[src/rtl/aux_multi_src_arbiter.sv]
// ---------------------------------------------------------------------------
// aux_multi_src_arbiter
//
// Purpose:
//   N-source AUX request arbiter. Grants one requester at a time, latches
//   its transaction, launches it to the native/I2C encoder path and waits
//   for the reply decoder or the reply timeout timer. DEFER replies and
//   timeouts are retried up to MAX_RETRY times. Each source is told
//   whether its transaction succeeded (req_done) or failed (req_failed).
//
// Configuration macro:
//   AUX_ARB_FIXED_PRIO_EN - when defined, the lowest requesting index always
//                           wins and no round-robin pointer is built. Source 0
//                           can starve the others; this gives link training
//                           precedence. When undefined, grants rotate
//                           round-robin.
//
// Ports:
//   clk, rst_n        clock, asynchronous active-low reset
//   req_vld           per-source request, held until req_rdy
//   req_cmd/addr/     per-source transaction fields, source i occupies
//   len/data            slice [W*i +: W]
//   req_rdy           one-cycle accept pulse to the granted source
//   req_done          one-cycle pulse when the owner's transaction is ACKed
//   req_failed        one-cycle pulse on NACK or when retries are exhausted
//   reply_ack(_vld)   reply decoder result: 00 ACK, 01 NACK, 10 DEFER,
//                     11 treated as NACK
//   timer_timeout     reply timeout pulse
//   arb_tr_vld        one-cycle launch pulse to the encoder
//   arb_cmd/address/  latched transaction of the current owner
//   len/data
//   arb_retrans       high together with arb_tr_vld on retry launches
//   arb_src           index of the current owner
//   arb_busy          high whenever the arbiter is not idle
// ---------------------------------------------------------------------------
module aux_multi_src_arbiter #(
  parameter int N_SRC     = 4,
  parameter int MAX_RETRY = 7,
  parameter int ADDR_W    = 20,
  parameter int SRC_W     = $clog2(N_SRC)
) (
  input  logic                    clk,
  input  logic                    rst_n,
  input  logic [N_SRC-1:0]        req_vld,
  input  logic [2*N_SRC-1:0]      req_cmd,
  input  logic [ADDR_W*N_SRC-1:0] req_addr,
  input  logic [8*N_SRC-1:0]      req_len,
  input  logic [8*N_SRC-1:0]      req_data,
  output logic [N_SRC-1:0]        req_rdy,
  output logic [N_SRC-1:0]        req_done,
  output logic [N_SRC-1:0]        req_failed,
  input  logic [1:0]              reply_ack,
  input  logic                    reply_ack_vld,
  input  logic                    timer_timeout,
  output logic                    arb_tr_vld,
  output logic [1:0]              arb_cmd,
  output logic [ADDR_W-1:0]       arb_address,
  output logic [7:0]              arb_len,
  output logic [7:0]              arb_data,
  output logic                    arb_retrans,
  output logic [SRC_W-1:0]        arb_src,
  output logic                    arb_busy
);

  localparam int RW = $clog2(MAX_RETRY + 1);
  localparam logic [RW-1:0] RETRY_LIMIT = RW'(MAX_RETRY);

  localparam logic [1:0] S_IDLE    = 2'd0;
  localparam logic [1:0] S_LAUNCH  = 2'd1;
  localparam logic [1:0] S_WAIT    = 2'd2;
  localparam logic [1:0] S_RESOLVE = 2'd3;

  logic [1:0]       state;
  logic [RW-1:0]    retry_cnt;
  logic [SRC_W-1:0] grant;
  logic             grant_vld;
  logic [N_SRC-1:0] grant_mask;
  logic [N_SRC-1:0] owner_mask;
  logic             is_ack;
  logic             is_defer;
  logic             is_nack;
  logic             retry_event;

  assign grant_mask = N_SRC'(1) << grant;
  assign owner_mask = N_SRC'(1) << arb_src;
  assign arb_busy   = (state != S_IDLE);

  // Reply classification. A valid reply always takes precedence over a
  // timeout arriving in the same cycle; code 11 is folded into NACK.
  assign is_ack      = reply_ack_vld && (reply_ack == 2'b00);
  assign is_defer    = reply_ack_vld && (reply_ack == 2'b10);
  assign is_nack     = reply_ack_vld && !is_ack && !is_defer;
  assign retry_event = is_defer || (!reply_ack_vld && timer_timeout);

`ifdef AUX_ARB_FIXED_PRIO_EN
  // Fixed priority: scan downward so the lowest requesting index is the
  // last one written and therefore wins.
  always_comb begin
    grant     = '0;
    grant_vld = 1'b0;
    for (int i = N_SRC - 1; i >= 0; i--) begin
      if (req_vld[i]) begin
        grant     = SRC_W'(i);
        grant_vld = 1'b1;
      end
    end
  end
`else
  logic [SRC_W-1:0] rr_ptr;
  int               rr_idx;

  // Round-robin: scan N_SRC positions starting at rr_ptr, wrapping to 0,
  // and take the first requester found.
  always_comb begin
    grant     = '0;
    grant_vld = 1'b0;
    rr_idx    = 0;
    for (int k = 0; k < N_SRC; k++) begin
      rr_idx = int'(rr_ptr) + k;
      if (rr_idx >= N_SRC) rr_idx = rr_idx - N_SRC;
      if (!grant_vld && req_vld[rr_idx]) begin
        grant     = SRC_W'(rr_idx);
        grant_vld = 1'b1;
      end
    end
  end

  // The pointer moves just past the source that was granted, so that
  // source has lowest priority in the next arbitration.
  always_ff @(posedge clk or negedge rst_n) begin
    if (!rst_n) begin
      rr_ptr <= '0;
    end else if (state == S_IDLE && grant_vld) begin
      if (grant == SRC_W'(N_SRC - 1)) rr_ptr <= '0;
      else                            rr_ptr <= grant + SRC_W'(1);
    end
  end
`endif

  // Main transaction FSM. Pulse outputs default low every cycle and are
  // raised only in the cycle following the event that causes them.
  always_ff @(posedge clk or negedge rst_n) begin
    if (!rst_n) begin
      state       <= S_IDLE;
      retry_cnt   <= '0;
      req_rdy     <= '0;
      req_done    <= '0;
      req_failed  <= '0;
      arb_tr_vld  <= 1'b0;
      arb_retrans <= 1'b0;
      arb_cmd     <= '0;
      arb_address <= '0;
      arb_len     <= '0;
      arb_data    <= '0;
      arb_src     <= '0;
    end else begin
      req_rdy     <= '0;
      req_done    <= '0;
      req_failed  <= '0;
      arb_tr_vld  <= 1'b0;
      arb_retrans <= 1'b0;
      case (state)
        S_IDLE: begin
          if (grant_vld) begin
            req_rdy     <= grant_mask;
            arb_cmd     <= req_cmd[2*grant +: 2];
            arb_address <= req_addr[ADDR_W*grant +: ADDR_W];
            arb_len     <= req_len[8*grant +: 8];
            arb_data    <= req_data[8*grant +: 8];
            arb_src     <= grant;
            retry_cnt   <= '0;
            state       <= S_LAUNCH;
          end
        end
        S_LAUNCH: begin
          arb_tr_vld  <= 1'b1;
          arb_retrans <= (retry_cnt != '0);
          state       <= S_WAIT;
        end
        S_WAIT: begin
          if (is_ack) begin
            req_done <= owner_mask;
            state    <= S_RESOLVE;
          end else if (is_nack) begin
            req_failed <= owner_mask;
            state      <= S_RESOLVE;
          end else if (retry_event) begin
            if (retry_cnt < RETRY_LIMIT) begin
              retry_cnt <= retry_cnt + RW'(1);
              state     <= S_LAUNCH;
            end else begin
              req_failed <= owner_mask;
              state      <= S_RESOLVE;
            end
          end
        end
        default: begin
          state <= S_IDLE;
        end
      endcase
    end
  end

endmodule

[config.mk]
export PLATFORM = ihp-sg13g2
export DESIGN_NAME = aux_multi_src_arbiter
export DESIGN_NICKNAME = d
export VERILOG_FILES = /design/src/rtl/aux_multi_src_arbiter.sv
export SDC_FILE = /design/constraint.sdc
export NUM_CORES = 1
export LEC_CHECK = 0
export ABC_CLOCK_PERIOD_IN_PS = 1400
export BUFFER_PORTS_ARGS = -buffer_cell sg13g2_buf_2
export CELL_PAD_IN_SITES_DETAIL_PLACEMENT = 1
export CELL_PAD_IN_SITES_GLOBAL_PLACEMENT = 1
export CORE_UTILIZATION = 37
export DETAILED_ROUTE_END_ITERATION = 6
export PLACE_DENSITY = 0.85
export SYNTH_ARGS = -nofsm -noshare
export SYNTH_HDL_FRONTEND = slang
export SYNTH_SLANG_ARGS = --single-unit
[constraint.sdc]
create_clock -name clk -period 1.4 [get_ports clk]
set_input_delay 0.14 -clock clk [delete_from_list [all_inputs] [get_ports clk]]
set_output_delay 0.14 -clock clk [all_outputs]
set_load 0.01 [all_outputs]
# --- Yosys cells after proc, flatten, opt, wreduce, memory -nomap -nowiden ---
# Index checks and enable logic that the tools add are counted.
word_totals:
  reg_bits: 61
  elab_cells: 120
  out_inout_bits: 55
  inputBits: 162
classes:
  multipliers: 1
  n_eq_ne: 10
  n_shift: 6
  addsub: 9
  muxes: 48
  magnitude_cmp: 9
  reduce_logical: 24
op_table:
  columns: ["operator", "count"]
  rows:
  - ["less-than comparator 32 x 4 -> 1 bit, second input constant", 4]
  - ["2-to-1 mux 32 bit", 4]
  - ["indexed part select 80 x 8 -> 20 bit", 1]
  - ["indexed part select 32 x 6 -> 8 bit", 2]
  - ["2-to-1 mux 4 bit", 9]
  - ["2-to-1 mux 2 bit", 10]
  - ["2-to-1 mux 3 bit", 5]
  - ["2-to-1 mux 1 bit", 14]
  - ["subtractor 3 x 3 -> 4 bit, second input constant", 3]
  - ["!= test 2 bit, second input constant", 5]
  - [">= comparator 3 bit, second input constant", 3]
  - ["logical AND 1 bit", 9]
  - ["binary-select mux 1 bit (select 2 bit)", 4]
  - ["indexed part select 8 x 4 -> 2 bit", 1]
  - ["left shift 1 x 2 -> 4 bit, first input constant", 2]
  - ["adder 2 x 2 -> 3 bit, second input constant", 2]
  - ["== test 2 bit, second input constant", 3]
  - ["logical NOT 1 bit", 6]
  - ["case mux 2 bit (3 select lines)", 1]
  - ["case mux 3 bit (2 select lines)", 1]
  - ["AND reduction 6 bit", 1]
  - ["multiplier 3 x 2 -> 5 bit, first input constant", 1]
  - ["logical NOT 2 bit", 2]
  - ["!= test 4 bit, second input constant", 1]
  - ["other kinds (11)", 13]

# --- Longest topological paths before layout ---
# Gate-level depths: netlist of run 1.
depth:
  depth_word: 18
  ltp_mapped: 8
  depth_no_buf: 6

# --- Least setup slack after synthesis of run 1 ---
# No wires, ideal clock.
synth_path:
  kind: "flip-flop to flip-flop"
  startpoint: "register rr_ptr[1]"
  endpoint: "register arb_address[10]"
  n_path_buf: 3
  stages_incl_launch_ff: 9
  setup_slack_ns: 0.250
  period_less_slack_ns: 1.150
  t_required_ns: 1.281
  setup_ns: 0.119
  arrival_time_ns: 1.031
  cell_sequence: "dfrbpq_1 buf_4 nor2b_2 a21o_1 a221oi_1 buf_8 buf_16 mux2_1 a21o_1"
synth_between:
  elab_chain_cells: 17
  word_cells_on_any_way: 44
  cone_classes: "add/sub: 7; mul: 1; order compare: 4; shift: 1; mux: 24; reduce/logical: 7"
synth_rtl:
  columns: ["item", "line", "source"]
  rows:
  - ["start: declaration", "109", "logic [SRC_W-1:0] rr_ptr;"]
  - ["start signal: assignment", "135", "else rr_ptr <= grant + SRC_W'(1);"]
  - ["parallel branches: the longest is 17 deep, another holds subtractor 3 x 3 -> 4 bit", null, null]
  - ["end signal: assignment", "167", "arb_address <= req_addr[ADDR_W*grant +: ADDR_W];"]
  - ["end: declaration", "57", "output logic [ADDR_W-1:0] arb_address,"]
# Several ways; the timed one is not identified. The select of a mux whose other input is x is not followed.
# A chain may end at the register's enable or synchronous reset.

# --- Worst setup path after layout of run 1 ---
layout_path:
  startpoint: "register rr_ptr[1]"
  endpoint: "register arb_address[18]"
# Same word-level chain as after synthesis.

==> flow_metrics.py, run 1 <==
metrics = {
    "die": {
        "dieArea_sq_mm": 0.0325,
        "io_pins": 217,
        "nWellTaps": 0,
        "start_util_pct": 37.5,
        "num_rows": 38,
        "core_sq_mm": 0.0208,
        "die_width_um": 180,
        "fp.dieH_um": 180,
    },
    "route": {
        "drc": 0,
        "vias": 4578,
        "dr.pass1.iters": 4,
        "wl_per_cell_um": 31.3,
        "postRouteAntennaNets": 0,
        "routed_via_density": 5.82,
        "drtIter0Drc": 230,
        "routed_wl_um": 24700,
    },
    "yosys": {
        "avgSynthCellArea_sq_um": 15.2,
        "synth_comb_area_leader": "compound AO/OA/AOI/OAI gates",
        "synth_xor_area_share_pct": 0,
        "synth_compound_area_share_pct": 24.1,
        "yosys_most_used_dff": "dfrbpq_1",
        "synth_cells": 515,
        "netlist_area_sq_mm": 0.00781,
        "ys_seq_area_share_pct": 38.2,
        "yosys_warnings": 1,
        "ys_ff_latch": 61,
        "yosysUniqueCellTypes": 30,
        "synth-simple-area-share_pct": 18.3,
        "synth_nets": 677,
        "synthMuxAreaShare_pct": 9.29,
    },
    "status": {
        "violations": "fanout limit",
        "outcome": "finished with violations",
    },
    "clock_tree": {
        "root_buffer": "buf_8",
        "hold_buffers": 0,
        "worst_skew_pair.late_latency_ps": 300,
        "cts_tree": "built",
        "cts_buffers": 17,
        "cts.sinks": 61,
        "htree_levels": 4,
        "clk_pin_slew_ps": 30,
        "clockBufferDepth": 2,
    },
    "setup_path": {
        "slowest_delay_ps": 220,
        "crit_type": "flop to flop",
        "cp_max_fo": 8,
        "cp-end-kind": "flop",
        "crit_path_start_kind": "flop",
        "path_cells": "nor2b_2 > a21o_1 > a221oi_1 > buf_2 > buf_8 > buf_8 > mux2_1 > a21o_1",
        "worst_path_max_delay_cell": "dfrbpq_2",
        "arrival_ps": 1510,
        "worstPathRequired_ps": 1580,
    },
    "final_layout": {
        "final_cell_mix": "buf_2 (244), a21oi_1 (110), nor2_1 (77)",
        "drive_above_1_share_pct": 36.0,
        "nets": 948,
        "final_common_cell": "buf_2",
        "syn2layout_area_growth_pct": 35.0,
        "final_core_util_pct": 50.7,
        "antenna_cells": 0,
    },
    "grt": {
        "track_usage_pct": 9.93,
        "grt_max_degree": 17,
        "grt_pass1_wl_um": 36600,
        "grt_pass1_vias": 4945,
        "overflow": 0,
        "antenna_found_initial": 0,
    },
    "sta": {
        "drv_fanout": 1,
        "hold_slack_ps": 71.0,
        "setup_ws_ps": 68.0,
        "layout_min_cycle_time_ps": 1330,
        "rsz0062_at_grt": "no",
        "post-route-period-util_pct": 95.1,
        "max_freq_mhz": 751,
        "skew_ps": 7.29,
        "setup_viol": 0,
        "final_hold_viol_count": 0,
        "tightest_slew_ps": 260,
        "relSlewSlack_pct": 89.6,
        "report.final.slew_viol_count": 0,
    },
    "place": {
        "portBuffers": 216,
        "post-place-ws_ps": -39.5,
        "dp_hpwl_um": 20200,
        "gp_congestion": 0.571,
    },
    "power_and_ir_drop": {
        "p_leak_nw": 630,
        "pwr_density_cell_mw_per_mm2": 951,
        "ir_worst_vdd_v": 0.0213,
        "finalPower_mw": 10.0,
    },
    "flow_run": {
        "drv_cap": 0,
    },
    "hold_path": {
        "hold_class": "primary input to asynchronous set/reset pin",
    },
}
[layer usage]
metal   track usage, %  vias up  routed length, um
Metal3            14.2       97               9990
Metal4               0        0                634
Metal2            27.0     2121              14000
Metal1               -     2360                  -
Metal5               0        -                  0
[critical path, delay by kind of cell, from the launching register on]
kind	cells	cell delay, ps
compound gates	3	440
buf+inv	3	350
flops	1	220
mux	1	170
simple gates	1	50
[per-stage QoR]
stage | instance area [sq um] | TNS, ps | cells
5_1_grt | 10500 | 0 | 787
2_1_floorplan | 7810 | 0 | 515
3_5_place_dp | 9710 | -189 | 762
6_report | 10500 | 0 | 787
3_3_place_gp | 9710 | 0 | 762
4_1_cts | 10500 | 0 | 782
[what timing repair did]
item                                    4_1_cts  5_1_grt
endpoints found under the setup margin        0       31
setup buffers                                 0        5
resized for setup                             0       13
[cells by family (layout without fill, tap and decap cells)]
| logic type | Yosys count | after routing |
|---|---|---|
| buffers and inverters | 53 | 325 |
| DFF | 61 | 61 |
| AOI/OAI and AO/OA | 188 | 188 |
| muxes | 40 | 40 |
| and+or+nand+nor | 173 | 173 |
[final cells by class]
type	count	area, sq um
fill	1544	10300
multi-input combinational	401	4040
sequential	61	2990
timing repair buffer	298	2710
clock buffer	17	749
inverter	7	39.9
clock inverter	3	16.3
[report_power, final]
part	internal (mW)	switching [mW]
clock	1.71	0.693
sequential	3.33	0.289
combinational	1.89	2.10
[cell usage after synthesis (5+ instances only)]
cell type | number | share of area, %
nand2b_1 | 23 | 2.7
nor2_1 | 78 | 7.2
mux2_1 | 40 | 9.3
inv_1 | 7 | 0.49
buf_4 | 8 | 1.5
a21oi_1 | 110 | 13
nor2b_1 | 16 | 1.9
dfrbpq_1 | 61 | 38
buf_8 | 8 | 2.4
a21o_1 | 40 | 6.5
nand2_1 | 32 | 3.0
buf_16 | 5 | 2.9
buf_2 | 20 | 2.3
o21ai_1 | 32 | 3.7
buf_1 | 5 | 0.46
[registers in the layout (all words and copies together), names as in the netlist, 3 cells and up]
signal,flops
req_failed,4
arb_len,8
req_rdy,4
req_done,4
retry_cnt,3
arb_address,20
arb_data,8
[final timing paths]
check,start,slack [ps],cells past startpoint,end
hold / removal,rst_n,70,1,req_done[1]
setup / recovery,rr_ptr[1],70,8,arb_address[18]
min in group clk,timer_timeout,90,3,state[0]
max in group asynchronous,rst_n,830,3,arb_len[5]
setup reg to reg,rr_ptr[1],70,8,arb_address[18]
hold reg to reg,retry_cnt[2],330,2,retry_cnt[2]
No activity file was read; power rests on OpenSTA's default activity.
==> run 2, diff against run 1 <==
==> constraint.sdc (replaced) <==
create_clock -name clk -period 1.4 [get_ports clk]
set_input_delay 0.21 -clock clk [delete_from_list [all_inputs] [get_ports clk]]
set_output_delay 0.21 -clock clk [all_outputs]
set_load 0.01 [all_outputs]
==> run 2 against run 1 <==
Net effect: the run still ends with fanout limit unresolved; final cell count grew 1.7%; non-clock buffer count up 13; sequential power is essentially flat; critical path depth did not move; die area unchanged; critical endpoint is now arb_address[12].
==> flow_metrics.py, run 2 (synthesis results as in run 1) <==
metrics = {
    "status": {
        "outcome": "finished with violations",
        "violations": "fanout limit",
    },
    "place": {
        "portBuffers": 216,
        "post-place-ws_ps": -175,
        "dp_hpwl_um": 20700,
        "gp_congestion": 0.587,
    },
    "clock_tree": {
        "cts_tree": "built",
        "hold_buffers": 0,
        "clockBufferDepth": 2,
        "root_buffer": "buf_8",
        "cts_buffers": 17,
        "worst_skew_pair.late_latency_ps": 290,
        "clk_pin_slew_ps": 30,
        "cts.sinks": 61,
        "htree_levels": 4,
    },
    "grt": {
        "overflow": 0,
        "grt_pass1_vias": 4960,
        "grt_pass1_wl_um": 37000,
        "track_usage_pct": 10.1,
        "antenna_found_initial": 0,
        "grt_max_degree": 17,
    },
    "route": {
        "routed_via_density": 5.83,
        "vias": 4664,
        "postRouteAntennaNets": 0,
        "wl_per_cell_um": 31.3,
        "drc": 0,
        "drtIter0Drc": 232,
        "routed_wl_um": 25100,
        "dr.pass1.iters": 4,
    },
    "sta": {
        "relSlewSlack_pct": 89.2,
        "setup_tns_ps": 0,
        "hold_slack_ps": 104,
        "setup_ws_ps": 64.4,
        "drv_fanout": 1,
        "final_hold_viol_count": 0,
        "report.final.slew_viol_count": 0,
        "skew_ps": 4.61,
        "max_freq_mhz": 749,
        "layout_min_cycle_time_ps": 1340,
        "post-route-period-util_pct": 95.4,
        "setup_viol": 0,
        "tightest_slew_ps": 272,
    },
    "power_and_ir_drop": {
        "seqPwrFrac_pct": 35.1,
        "ir_worst_vdd_v": 0.0199,
        "clkPwrFrac_pct": 23.5,
        "switching_share_pct": 30.5,
        "p_leak_nw": 615,
        "comb_power_share_pct": 41.5,
        "intPower_mw": 7.15,
        "finalPower_mw": 10.3,
        "pwr_density_cell_mw_per_mm2": 952,
        "power_switching_mw": 3.14,
    },
    "setup_path": {
        "cp_max_fo": 7,
        "worst_path_max_delay_cell": "a221oi_1",
        "cp_num_buf_inv": 3,
        "crit_family": "compound AO/OA/AOI/OAI gates",
        "path_cells": "buf_1 > a21o_1 > a221oi_1 > buf_4 > buf_2 > a21oi_1 > a21oi_1 > a21o_1",
        "crit_type": "flop to flop",
        "worstPathRequired_ps": 1580,
        "slowest_delay_ps": 210,
        "crit_path_start_kind": "flop",
        "arrival_ps": 1510,
        "cp-end-kind": "flop",
    },
    "flow_run": {
        "drv_cap": 0,
    },
    "final_layout": {
        "reg_top3": "arb_address (20), arb_data (8), arb_len (8)",
        "drive_above_1_share_pct": 36.3,
        "largest_reg_flops": 20,
        "fill_cells": 1535,
        "syn2layout_area_growth_pct": 38.3,
        "nets": 961,
        "antenna_cells": 0,
        "final_cell_mix": "buf_2 (241), a21oi_1 (110), nor2_1 (77)",
        "final_common_cell": "buf_2",
        "regMostFlops": "arb_address",
    },
    "die": {
        "fp.dieH_um": 180,
        "nWellTaps": 0,
        "die_width_um": 180,
        "start_util_pct": 37.5,
        "io_pins": 217,
        "num_rows": 38,
        "core_sq_mm": 0.0208,
        "dieArea_sq_mm": 0.0325,
    },
    "hold_path": {
        "hold_class": "primary input to asynchronous set/reset pin",
    },
}
## run 2: final timing paths
kind	endpoint	startpoint	cells past startpoint	slack, ps
min in group clk	state[0]	timer_timeout	3	150
hold reg to reg	retry_cnt[1]	retry_cnt[1]	2	330
hold / removal	arb_src[0]	rst_n	1	100
setup reg to reg	arb_address[12]	rr_ptr[1]	8	60
setup / recovery	arb_address[12]	rr_ptr[1]	8	60
max in group asynchronous	arb_len[5]	rst_n	3	780
## run 2: cell type report
type	count	area [sq um]	area share, %
clock buffers	17	749	6.93
flip-flops and latches	61	2990	27.7
multi-input cells	401	4040	37.4
clock inverters	3	16.3	0.151
repair buffers	311	2970	27.5
inverters	7	38.1	0.352
## run 2: metal layers
layer	GRT usage [%]	routed length, um	share of wire, %	vias to the layer above
Metal5	0	0	0	-
Metal4	0.151	665	2.7	0
Metal3	14.4	10100	40	94
Metal2	27.3	14300	57	2180
Metal1	-	-	-	2390
## run 2: power groups by stage
stage                     Sequential, mW  Combinational [mW]  Clock (mW)
final                               3.61                4.27        2.41
after global routing                3.66                4.67        2.51
after CTS                           3.61                4.23        2.44
after detailed placement            3.62                4.20           0
after global placement              3.59                4.02           0
after floorplan                     3.68                2.69           0
## run 2: stage by stage
step	instances	area [sq um]	util (%)
2_1_floorplan	515	7810	-
3_3_place_gp	770	9960	47.8
3_5_place_dp	770	9960	47.8
4_1_cts	792	10700	51.6
5_1_grt	800	10800	51.9
6_report	800	10800	51.9
## run 2: what timing repair did
| action | CTS | global route |
|---|---|---|
| endpoints found under the setup margin | 11 | 32 |
| hold endpoints to repair | 0 | 0 |
| gates resized for setup | 0 | 4 |
| setup buffers | 2 | 8 |
| pin swaps | 1 | 1 |
==> run 3, diff against run 2 <==
CORE_UTILIZATION = 38   (was 37)
CTS_BUF_LIST = sg13g2_buf_4   (was unset)
PLACE_DENSITY = 0.87   (was 0.85)
==> run 3 against run 2 <==
Net effect: core utilization shrank 1.4 points; cell area shrank 6.5%; count of clock-buffer cells in the layout is the same; largest power group unchanged; sequential cell count is the same; critical endpoint is now arb_data[3]; die area shrank 2.1%; register-to-register slack gained 30 ps; final cell count shrank 1.3%; the flow still finishes with violations (fanout limit); combinational power shrank 5.4%; global-route usage shrank 0.052 points; fmax grew 2.0%.
==> flow_metrics.py, run 3 (synthesis results as in run 1) <==
metrics = {
    "clock_tree": {
        "clk_pin_slew_ps": 40,
        "worst_skew_pair.late_latency_ps": 280,
        "cts_buffers": 17,
        "cts_tree": "built",
        "htree_levels": 4,
        "root_buffer": "buf_4",
        "clockBufferDepth": 2,
        "cts.sinks": 61,
    },
    "final_layout": {
        "largest_reg_flops": 20,
        "drive_above_1_share_pct": 35.2,
        "reg_top3": "arb_address (20), arb_data (8), arb_len (8)",
        "final_core_util_pct": 50.5,
        "syn2layout_area_growth_pct": 29.3,
        "nets": 951,
        "regMostFlops": "arb_address",
        "fin_cells": 790,
        "final_cell_mix": "buf_2 (237), a21oi_1 (110), nor2_1 (78)",
        "fin_area_sq_mm": 0.0101,
        "final_common_cell": "buf_2",
        "fill_cells": 1487,
        "antenna_cells": 0,
    },
    "setup_path": {
        "slowest_delay_ps": 250,
        "worst_path_max_delay_cell": "dfrbpq_1",
        "arrival_ps": 1470,
        "path_cells": "inv_1 > a221oi_1 > buf_2 > buf_1 > mux2_1 > a21o_1",
        "cp-end-kind": "flop",
        "crit_type": "flop to flop",
        "worstPathRequired_ps": 1560,
        "crit_path_start_kind": "flop",
        "cp_max_fo": 6,
    },
    "route": {
        "wl_per_cell_um": 30.9,
        "routed_wl_um": 24400,
        "routed_via_density": 5.89,
        "dr.pass1.iters": 5,
        "vias": 4656,
        "postRouteAntennaNets": 0,
        "drtIter0Drc": 211,
        "drc": 0,
    },
    "sta": {
        "tightest_slew_ps": 260,
        "report.final.slew_viol_count": 0,
        "rsz0062_at_grt": "no",
        "setup_tns_ps": 0,
        "layout_min_cycle_time_ps": 1310,
        "skew_ps": 4.20,
        "relSlewSlack_pct": 89.6,
        "final_hold_viol_count": 0,
        "drv_fanout": 1,
        "post-route-period-util_pct": 93.6,
        "setup_viol": 0,
        "max_freq_mhz": 763,
    },
    "power_and_ir_drop": {
        "clkPwrFrac_pct": 10.5,
        "ir_worst_vdd_v": 0.0346,
        "seqPwrFrac_pct": 42.2,
        "finalPower_mw": 8.54,
        "switching_share_pct": 33.1,
        "comb_power_share_pct": 47.3,
        "p_leak_nw": 597,
        "intPower_mw": 5.71,
        "power_switching_mw": 2.82,
        "pwr_density_cell_mw_per_mm2": 845,
    },
    "die": {
        "start_util_pct": 39.1,
        "nWellTaps": 0,
        "core_sq_mm": 0.0200,
        "dieArea_sq_mm": 0.0318,
        "fp.dieH_um": 178,
        "io_pins": 217,
        "num_rows": 37,
        "die_width_um": 178,
    },
    "hold_path": {
        "hold_class": "primary input to flop",
    },
    "grt": {
        "grt_max_degree": 17,
        "grt_pass1_vias": 4883,
        "track_usage_pct": 10.0,
        "antenna_found_initial": 0,
        "overflow": 0,
        "grt_pass1_wl_um": 35700,
    },
    "place": {
        "place_area_sq_mm": 0.00980,
        "placed_cells": 766,
        "gp_congestion": 0.587,
        "portBuffers": 216,
        "dp_hpwl_um": 20600,
    },
    "status": {
        "outcome": "finished with violations",
        "violations": "fanout limit",
    },
    "flow_run": {
        "drv_cap": 0,
    },
}
run 3: changes by cell type in the layout (fill, tap and decap cells not counted), sizes merged:
cell	change
buf	-10
run 3: layout make-up:
type | instances | area [sq um] | share of cell area [%]
repair buffers | 301 | 2770 | 27.4
multi-input cells | 401 | 4040 | 40.0
inverters | 7 | 39.9 | 0.395
clock buffers | 17 | 247 | 2.44
clock inverters | 3 | 16.3 | 0.162
flip-flops and latches | 61 | 2990 | 29.6
run 3: per-layer routing:
layer	wire (um)	global-route usage, %	vias up
Metal5	0	0	-
Metal4	894	0.326	0
Metal3	9690	14.1	131
Metal2	13800	27.1	2158
Metal1	-	-	2367
run 3: final timing paths:
path,start,endpoint,cells past startpoint,slack [ps]
min,timer_timeout,state[0],3,160
max reg2reg,rr_ptr[0],arb_data[3],6,90
min reg2reg,retry_cnt[1],retry_cnt[1],2,320
max,rr_ptr[0],arb_data[3],6,90
max in group asynchronous,rst_n,arb_address[7],3,770
min in group asynchronous,rst_n,arb_len[2],1,200
run 3: through the flow:
step                      hold WS (ps)  setup slack, ps
final                              165             90.0
after global routing               140             37.8
after floorplan                    282              193
after CTS                          152            0.789
after global placement             298             18.5
after detailed placement           306            -48.6
run 3: what timing repair did:
item / in CTS / in global routing
endpoints found under the hold margin: 0 / 0
hold buffers: 0 / 0
endpoints found under the setup margin: 1 / 23
setup buffers: 0 / 4
resized for setup: 1 / 4
run 3: power groups by stage:
stage                     clock network [mW]  registers, mW  logic [mW]
after floorplan                            0           3.68        2.69
after global placement                     0           3.60        3.81
after detailed placement                   0           3.62        4.01
after CTS                              0.907           3.60        4.03
after global routing                   0.988           3.66        4.42
final                                  0.894           3.60        4.04
run 3: worst max-delay path: cells and delay by family, from the launching register on:
kind	cells	cell delay, ps
flops	1	250
compound gates	2	320
mux	1	190
buf+inv	3	440
